<file path="src/rtl/axi_wr_phase_guard_pkg.sv">
// Shared types for the AXI write-phase watchdog: per-slot state and the
// phase encoding reported alongside a latched timeout.
package axi_wr_phase_guard_pkg;

    typedef enum logic [1:0] {
        FREE   = 2'd0,
        WAIT_W = 2'd1,
        WAIT_B = 2'd2
    } slot_state_e;

    localparam logic PHASE_AW_W = 1'b0;
    localparam logic PHASE_W_B  = 1'b1;

    function automatic logic phase_of(slot_state_e s);
        return (s == WAIT_B) ? PHASE_W_B : PHASE_AW_W;
    endfunction

endpackage

</file>
<file path="src/rtl/wr_phase_slot.sv">
// One tracked write transaction: lifecycle state, AXI ID and a down-counter
// that is reloaded on every phase entry and flags a timeout on a tick at zero.
module wr_phase_slot
    import axi_wr_phase_guard_pkg::*;
#(
    parameter int IdWidth  = 4,
    parameter int CntWidth = 10
) (
    input  logic                clk_i,
    input  logic                rst_i,
    input  logic                flush,
    input  logic                alloc,
    input  logic                alloc_wb,
    input  logic [IdWidth-1:0]  alloc_id,
    input  logic                wlast_hit,
    input  logic                b_hit,
    input  logic                tick,
    input  logic [CntWidth-1:0] budget_aw_w,
    input  logic [CntWidth-1:0] budget_w_b,
    output slot_state_e         state,
    output logic [IdWidth-1:0]  id,
    output logic                timeout
);

    typedef struct packed {
        slot_state_e         state;
        logic [IdWidth-1:0]  id;
        logic [CntWidth-1:0] cnt;
    } slot_t;

    slot_t q;

    // The top guarantees alloc, wlast_hit and b_hit are mutually exclusive
    // for a slot, so the priority order here only matters against tick.
    always_ff @(posedge clk_i) begin
        if (rst_i || flush) begin
            q <= '0;
        end else if (alloc) begin
            q.state <= alloc_wb ? WAIT_B : WAIT_W;
            q.id    <= alloc_id;
            q.cnt   <= alloc_wb ? budget_w_b : budget_aw_w;
        end else if (wlast_hit) begin
            q.state <= WAIT_B;
            q.cnt   <= budget_w_b;
        end else if (b_hit) begin
            q.state <= FREE;
            q.cnt   <= '0;
        end else if (tick && q.state != FREE && q.cnt != '0) begin
            q.cnt <= q.cnt - 1'b1;
        end
    end

    assign state   = q.state;
    assign id      = q.id;
    assign timeout = tick && (q.state != FREE) && (q.cnt == '0);

endmodule

</file>
<file path="src/rtl/axi_wr_phase_guard.sv">
// Passive AXI4 write-channel watchdog: tracks each outstanding write in a slot
// and times AW->last W and last W->B separately, latching the first offender.
module axi_wr_phase_guard
    import axi_wr_phase_guard_pkg::*;
#(
    parameter int NumSlots     = 8,
    parameter int IdWidth      = 4,
    parameter int CntWidth     = 10,
    parameter int PrescalerDiv = 1
) (
    input  logic                        clk_i,
    input  logic                        rst_i,
    input  logic                        aw_valid_i,
    input  logic                        aw_ready_i,
    input  logic [IdWidth-1:0]          aw_id_i,
    input  logic                        w_valid_i,
    input  logic                        w_ready_i,
    input  logic                        w_last_i,
    input  logic                        b_valid_i,
    input  logic                        b_ready_i,
    input  logic [IdWidth-1:0]          b_id_i,
    input  logic [CntWidth-1:0]         budget_aw_w_i,
    input  logic [CntWidth-1:0]         budget_w_b_i,
    input  logic                        reset_clear_i,
    output logic                        reset_req_o,
    output logic                        irq_o,
    output logic [IdWidth-1:0]          timeout_id_o,
    output logic                        timeout_phase_o,
    output logic                        overflow_o,
    output logic                        unexpected_b_o,
    output logic                        full_o,
    output logic [$clog2(NumSlots):0]   outstanding_o
);

    localparam int PtrW = $clog2(NumSlots);
    localparam int PreW = (PrescalerDiv > 1) ? $clog2(PrescalerDiv) : 1;

    // Prescaler: first tick lands PrescalerDiv cycles after reset release.
    logic [PreW-1:0] pre_cnt;
    logic            tick;

    assign tick = (pre_cnt == PreW'(PrescalerDiv - 1));

    always_ff @(posedge clk_i) begin
        if (rst_i)     pre_cnt <= '0;
        else if (tick) pre_cnt <= '0;
        else           pre_cnt <= pre_cnt + 1'b1;
    end

    function automatic logic [PtrW-1:0] lzc(input logic [NumSlots-1:0] v);
        logic [PtrW-1:0] idx;
        idx = '0;
        for (int i = NumSlots - 1; i >= 0; i--) begin
            if (v[i]) idx = PtrW'(i);
        end
        return idx;
    endfunction

    logic [PtrW-1:0]       tail, wptr, head;
    logic [PtrW:0]         early, outstanding;
    slot_state_e           slot_state [NumSlots];
    logic [IdWidth-1:0]    slot_id    [NumSlots];
    logic [NumSlots-1:0]   to_vec, b_match, b_rot;
    logic [2*NumSlots-1:0] b_dbl;
    logic [PtrW-1:0]       b_slot, to_idx;
    logic aw_hs, wl_hs, b_hs, tail_free, alloc, alloc_wb;
    logic wl_to_slot, wl_at_tail, b_free, early_sat;

    assign aw_hs      = aw_valid_i && aw_ready_i && !reset_clear_i;
    assign wl_hs      = w_valid_i && w_ready_i && w_last_i && !reset_clear_i;
    assign b_hs       = b_valid_i && b_ready_i && !reset_clear_i;
    assign tail_free  = (slot_state[tail] == FREE);
    assign alloc      = aw_hs && tail_free;
    assign wl_to_slot = wl_hs && (wptr != tail);
    assign wl_at_tail = wl_hs && (wptr == tail);
    // A last beat with no WAIT_W slot is data that outran its AW.
    assign alloc_wb   = alloc && ((early != '0) || wl_at_tail);
    assign early_sat  = wl_at_tail && !alloc_wb && (early == (PtrW+1)'(NumSlots));

    always_comb begin
        b_match = '0;
        for (int i = 0; i < NumSlots; i++) begin
            b_match[i] = (slot_state[i] == WAIT_B) && (slot_id[i] == b_id_i);
        end
    end

    // Rotate so bit 0 is the oldest slot; same-ID responses return in order.
    assign b_dbl  = {b_match, b_match};
    assign b_rot  = b_dbl[head +: NumSlots];
    assign b_slot = head + lzc(b_rot);
    assign b_free = b_hs && (b_match != '0);
    assign to_idx = lzc(to_vec);

    for (genvar g = 0; g < NumSlots; g++) begin : g_slot
        wr_phase_slot #(
            .IdWidth  (IdWidth),
            .CntWidth (CntWidth)
        ) u_slot (
            .clk_i       (clk_i),
            .rst_i       (rst_i),
            .flush       (reset_clear_i),
            .alloc       (alloc && (tail == PtrW'(g))),
            .alloc_wb    (alloc_wb),
            .alloc_id    (aw_id_i),
            .wlast_hit   (wl_to_slot && (wptr == PtrW'(g))),
            .b_hit       (b_free && (b_slot == PtrW'(g))),
            .tick        (tick),
            .budget_aw_w (budget_aw_w_i),
            .budget_w_b  (budget_w_b_i),
            .state       (slot_state[g]),
            .id          (slot_id[g]),
            .timeout     (to_vec[g])
        );
    end

    always_ff @(posedge clk_i) begin
        if (rst_i || reset_clear_i) begin
            tail            <= '0;
            wptr            <= '0;
            head            <= '0;
            early           <= '0;
            outstanding     <= '0;
            reset_req_o     <= 1'b0;
            timeout_id_o    <= '0;
            timeout_phase_o <= 1'b0;
            overflow_o      <= 1'b0;
            unexpected_b_o  <= 1'b0;
        end else begin
            if (alloc) tail <= tail + 1'b1;
            // Early allocation only happens with wptr == tail, so wptr follows tail.
            if (wl_to_slot || alloc_wb) wptr <= wptr + 1'b1;
            if (slot_state[head] == FREE && outstanding != '0) head <= head + 1'b1;

            if (wl_at_tail && !alloc_wb && !early_sat) early <= early + 1'b1;
            else if (alloc_wb && !wl_at_tail)          early <= early - 1'b1;

            if (alloc && !b_free)      outstanding <= outstanding + 1'b1;
            else if (b_free && !alloc) outstanding <= outstanding - 1'b1;

            if ((aw_hs && !tail_free) || early_sat) overflow_o <= 1'b1;
            if (b_hs && !b_free) unexpected_b_o <= 1'b1;

            if (!reset_req_o && to_vec != '0) begin
                reset_req_o     <= 1'b1;
                timeout_id_o    <= slot_id[to_idx];
                timeout_phase_o <= phase_of(slot_state[to_idx]);
            end
        end
    end

    assign full_o        = !tail_free;
    assign outstanding_o = outstanding;
    assign irq_o         = reset_req_o || overflow_o || unexpected_b_o;

endmodule

</file>
<file path="config.mk">
export PLATFORM = asap7
export DESIGN_NAME = axi_wr_phase_guard
export DESIGN_NICKNAME = d
export VERILOG_FILES = /design/src/rtl/axi_wr_phase_guard_pkg.sv /design/src/rtl/wr_phase_slot.sv /design/src/rtl/axi_wr_phase_guard.sv
export SDC_FILE = /design/constraint.sdc
export NUM_CORES = 1
export LEC_CHECK = 0
export ABC_AREA = 0
export BUFFER_PORTS_ARGS = -buffer_cell BUFx2_ASAP7_75t_R
export CAP_MARGIN = 25
export CORE_AREA = 2 2 15.8 22.8
export CORNER = BC
export DETAILED_ROUTE_END_ITERATION = 12
export DIE_AREA = 0 0 17.8 24.8
export GPL_ROUTABILITY_DRIVEN = 1
export PLACE_DENSITY = 0.84
export SLEW_MARGIN = 10
export SYNTH_ARGS = -nofsm -noshare
export SYNTH_HDL_FRONTEND = slang
export SYNTH_HIERARCHICAL = 1
export SYNTH_MINIMUM_KEEP_SIZE = 0
export SYNTH_SLANG_ARGS = --single-unit
export TNS_END_PERCENT = 20
</file>
<file path="constraint.sdc">
# times in ps, capacitances in fF
create_clock -name clk_i -period 505 [get_ports clk_i]
set_input_delay 75.75 -clock clk_i [delete_from_list [all_inputs] [get_ports clk_i]]
set_output_delay 75.75 -clock clk_i [all_outputs]
set_load 2 [all_outputs]
</file>
==> impl_metrics.yaml <==
power:
  peakVddDrop_mv: 2.91
  power.internal_uw: 812
  switching_share_pct: 24.7
  powerDensity_nw_per_um2: 5760
  clkPwrFrac_pct: 46.9
  power_frac_comb_pct: 9.9
  p_seq_share_pct: 43.3
  p_sw_uw: 266
  p_leak_uw: 0.145
detailed_routing:
  drc_errors: 0
  num_vias: 14311
  viasPerCell: 8.55
  ant_nets: 0
  drt-pass1-iter-count: 4
  routed_wl_um: 4410
  wl_per_cell_um: 2.64
  drt_iter0_markers: 471
timing:
  clock.fmax_ghz: 2.09
  period_minus_slack_ps: 478
  fin_crit_sh_pct: 94.7
  rsz0062_at_grt: "false"
  slew_violations: 0
  worst_pin_slew_ps: 123
  fin_skew_ps: 8.15
  setup_slack_ps: 27.0
  setup_tns_ps: 0
  hold_violations: 0
  slew_headroom_pct: 61.7
  timing.hold.ws_ps: 39.2
  setup_viol: 0
placement:
  gp_congestion: 0.649
  place_area_um2: 181
  place_ws_ps: -18.6
  io_buffers: 51
  place.detailed.hpwl_um: 3400
hold_path:
  hp-class: "in -> reg"
worst_setup_path:
  cpMostUsedCell: "OA21x2"
  start_kind: "flop"
  r2r_cells: 17
  ff2ff_setup_slack_ps: 27
  cp-end-kind: "flop"
  path_max_fanout: 15
  endpoint: "g_slot[6].u_slot/q[1]$_SDFFE_PP0P_"
  required_ps: 563
  r2r-start: "head[0]$_SDFFE_PP0P_"
  r2r-end: "g_slot[6].u_slot/q[1]$_SDFFE_PP0P_"
  path_cells: "INVx1, BUFx3, OR3x1, OA21x2, AO221x1, AO21x2, NAND3x1, AND3x1, FAx1, XNOR2x2, XNOR2x1, AND4x2, NOR2x1, AND2x2, OAI21x1, OA211x2, OA21x2"
  critical_path_class: "reg -> reg"
  crit_path_start: "head[0]$_SDFFE_PP0P_"
  arrival_ps: 536
  slowest_stage: "DFFHQNx1"
  max_stage_delay_ps: 61
grt:
  grt_usage_pct: 11.8
  grt_pass1_vias: 12989
  grt_pass1_wl_um: 6760
  overflow: 0
  grt_max_degree: 26
clock_tree:
  hold_buffers: 0
  clk_latency_ps: 67
  cts_resized: 0
  cts_root_buffer: "BUFx4"
  cts_buffers: 17
  clk_pin_slew_ps: 13
  cts_htree_levels: 4
  clock_sinks: 154
  cts_post_setup_buffers_inserted: 0
  cts_tree: "built"
  clockBufferDepth: 2
yosys:
  synth_cells: 1484
  synth_top_cell_by_area: "DFFHQNx1"
  seq_area_frac_synth_pct: 25.4
  yosys-top-cells-area: "DFFHQNx1, AND2x2, AO21x1"
  synth_top_area_share_pct: 25.4
  synth_commonest_cells: "DFFHQNx1, AND2x2, AO21x1, INVx1, AND3x1"
  synth-async-reset-ratio_pct: 0
  ys_types: 47
  netlist_area_um2: 176
  syn_nets: 1526
  yosysWarningCount: 40
  yosysMostFrequentCell: "DFFHQNx1"
  syn_avg_cell_area_um2: 0.119
  ys.flop_type: "DFFHQNx1"
  synth_seq_cells: 154
finish:
  syn_to_final_growth_pct: 6.20
  num-fill-cells: 1523
  fin_area_um2: 187
  antenna_cells: 0
  seq_area_um2: 44.9
  drive_above_1_share_pct: 37.6
  final_util_pct: 66.6
  multi_input_area_um2: 116
  final_nets: 1551
status:
  status: "completed"
run:
  cap_viol_max_count: 0
floorplan:
  die_x_um: 17.8
  core_area_um2: 281
  dieArea_um2: 441
  placementRows: 76
  die_y_um: 24.8
  io_pins: 52
  initial_core_util_pct: 62.7
-- per-layer routing --
metal	share of wire (%)	track usage, %	routed length, um	vias to the layer above
M1	-	-	-	5366
M2	28	23.0	1260	7647
M3	53	26.7	2360	1141
M4	12	2.51	548	151
M5	5.5	4.83	244	6
M6	0.16	0	7	0
M7	0	0	0	-
-- worst min path at each step --
stage | end | slack (ps) | cells after the start | start
global route | unexpected_b_o$_SDFFE_PP0P_ | 36 | 3 | b_valid_i
floorplan | g_slot[0].u_slot/q[9]$_SDFFE_PP0P_ | 46 | 2 | g_slot[0].u_slot/q[9]$_SDFFE_PP0P_
CTS | g_slot[0].u_slot/id[0]$_SDFFE_PP0P_ | 38 | 2 | aw_id_i[0]
finish | unexpected_b_o$_SDFFE_PP0P_ | 39 | 3 | b_valid_i
global placement | g_slot[4].u_slot/q[9]$_SDFFE_PP0P_ | 47 | 2 | g_slot[4].u_slot/q[9]$_SDFFE_PP0P_
detailed placement | g_slot[4].u_slot/q[9]$_SDFFE_PP0P_ | 48 | 2 | g_slot[4].u_slot/q[9]$_SDFFE_PP0P_
-- power by group through the flow --
stage | registers [uW] | logic [uW] | clock network [uW]
4_1_cts | 467 | 105 | 506
3_3_place_gp | 482 | 104 | 0
5_1_grt | 466 | 109 | 522
3_5_place_dp | 482 | 105 | 0
2_1_floorplan | 481 | 76.3 | 0
6_report | 467 | 107 | 506
-- critical path, delay by kind of cell (launching register included) --
family,cells,cell delay [ps]
AO/OA/AOI/OAI,6,159
XOR/XNOR,2,49
adder cells (fa/ha/maj),1,18
buffers and inverters,2,64
flip-flops,1,61
AND/OR/NAND/NOR,6,113
-- per-stage QoR --
step / cells / power [uW]
6_report: 1673 / 1080
3_5_place_dp: 1642 / 586
2_1_floorplan: 1484 / 557
4_1_cts: 1673 / 1080
3_3_place_gp: 1642 / 586
5_1_grt: 1673 / 1100
-- logic make-up (layout without fill, tap and decap cells) --
| family | after synthesis | after routing | synth area share (%) |
|---|---|---|---|
| AOI/OAI and AO/OA | 505 | 505 | 32.6 |
| xor gates and xnor gates | 56 | 56 | 5.37 |
| adders and majority gates | 4 | 4 | 0.463 |
| buffers and inverters | 238 | 275 | 8.95 |
| DFF | 154 | 154 | 25.4 |
| other | 1 | 1 | 0.0248 |
| and+or+nand+nor | 526 | 526 | 27.2 |
-- cells in the final DEF (no fill, tap or decap), drive strengths merged --
cell type,n
CKINVDC,1
NAND2,65
OR4,6
AOI211,11
AOI221,2
AO211,4
AND3,118
OA31,1
AO222,8
OR2,26
AO21,120
AO22,19
DFFHQN,154
AOI21,36
TIELO,1
FA,4
BUF,150
NOR2,64
OAI21,38
XOR2,5
INV,124
AOI22,9
AND5,1
OR5,2
XNOR2,51
NOR3,5
OA211,71
OR3,57
OA21,100
NAND3,1
AND2,125
AND4,56
OA33,3
AO32,57
AO221,26
-- state kept, by name, indices dropped and copies added, names as in the netlist, 3 cells and up --
name	flops
g_slot.u_slot/id	32
g_slot.u_slot/state	16
head	3
early	4
wptr	3
timeout_id_o	4
g_slot.u_slot/q	80
tail	3
outstanding_o	4
-- final cells by class --
type	count	area share [%]
Clock buffer	22	2.75
Inverter	116	2.71
Tap cell	152	2.36
Multi-Input combinational cell	1091	61.8
Timing Repair Buffer	128	5.89
Tie cell	1	0.0233
Clock inverter	9	0.552
Sequential cell	154	24.0
(Power assumes the default switching activity.)
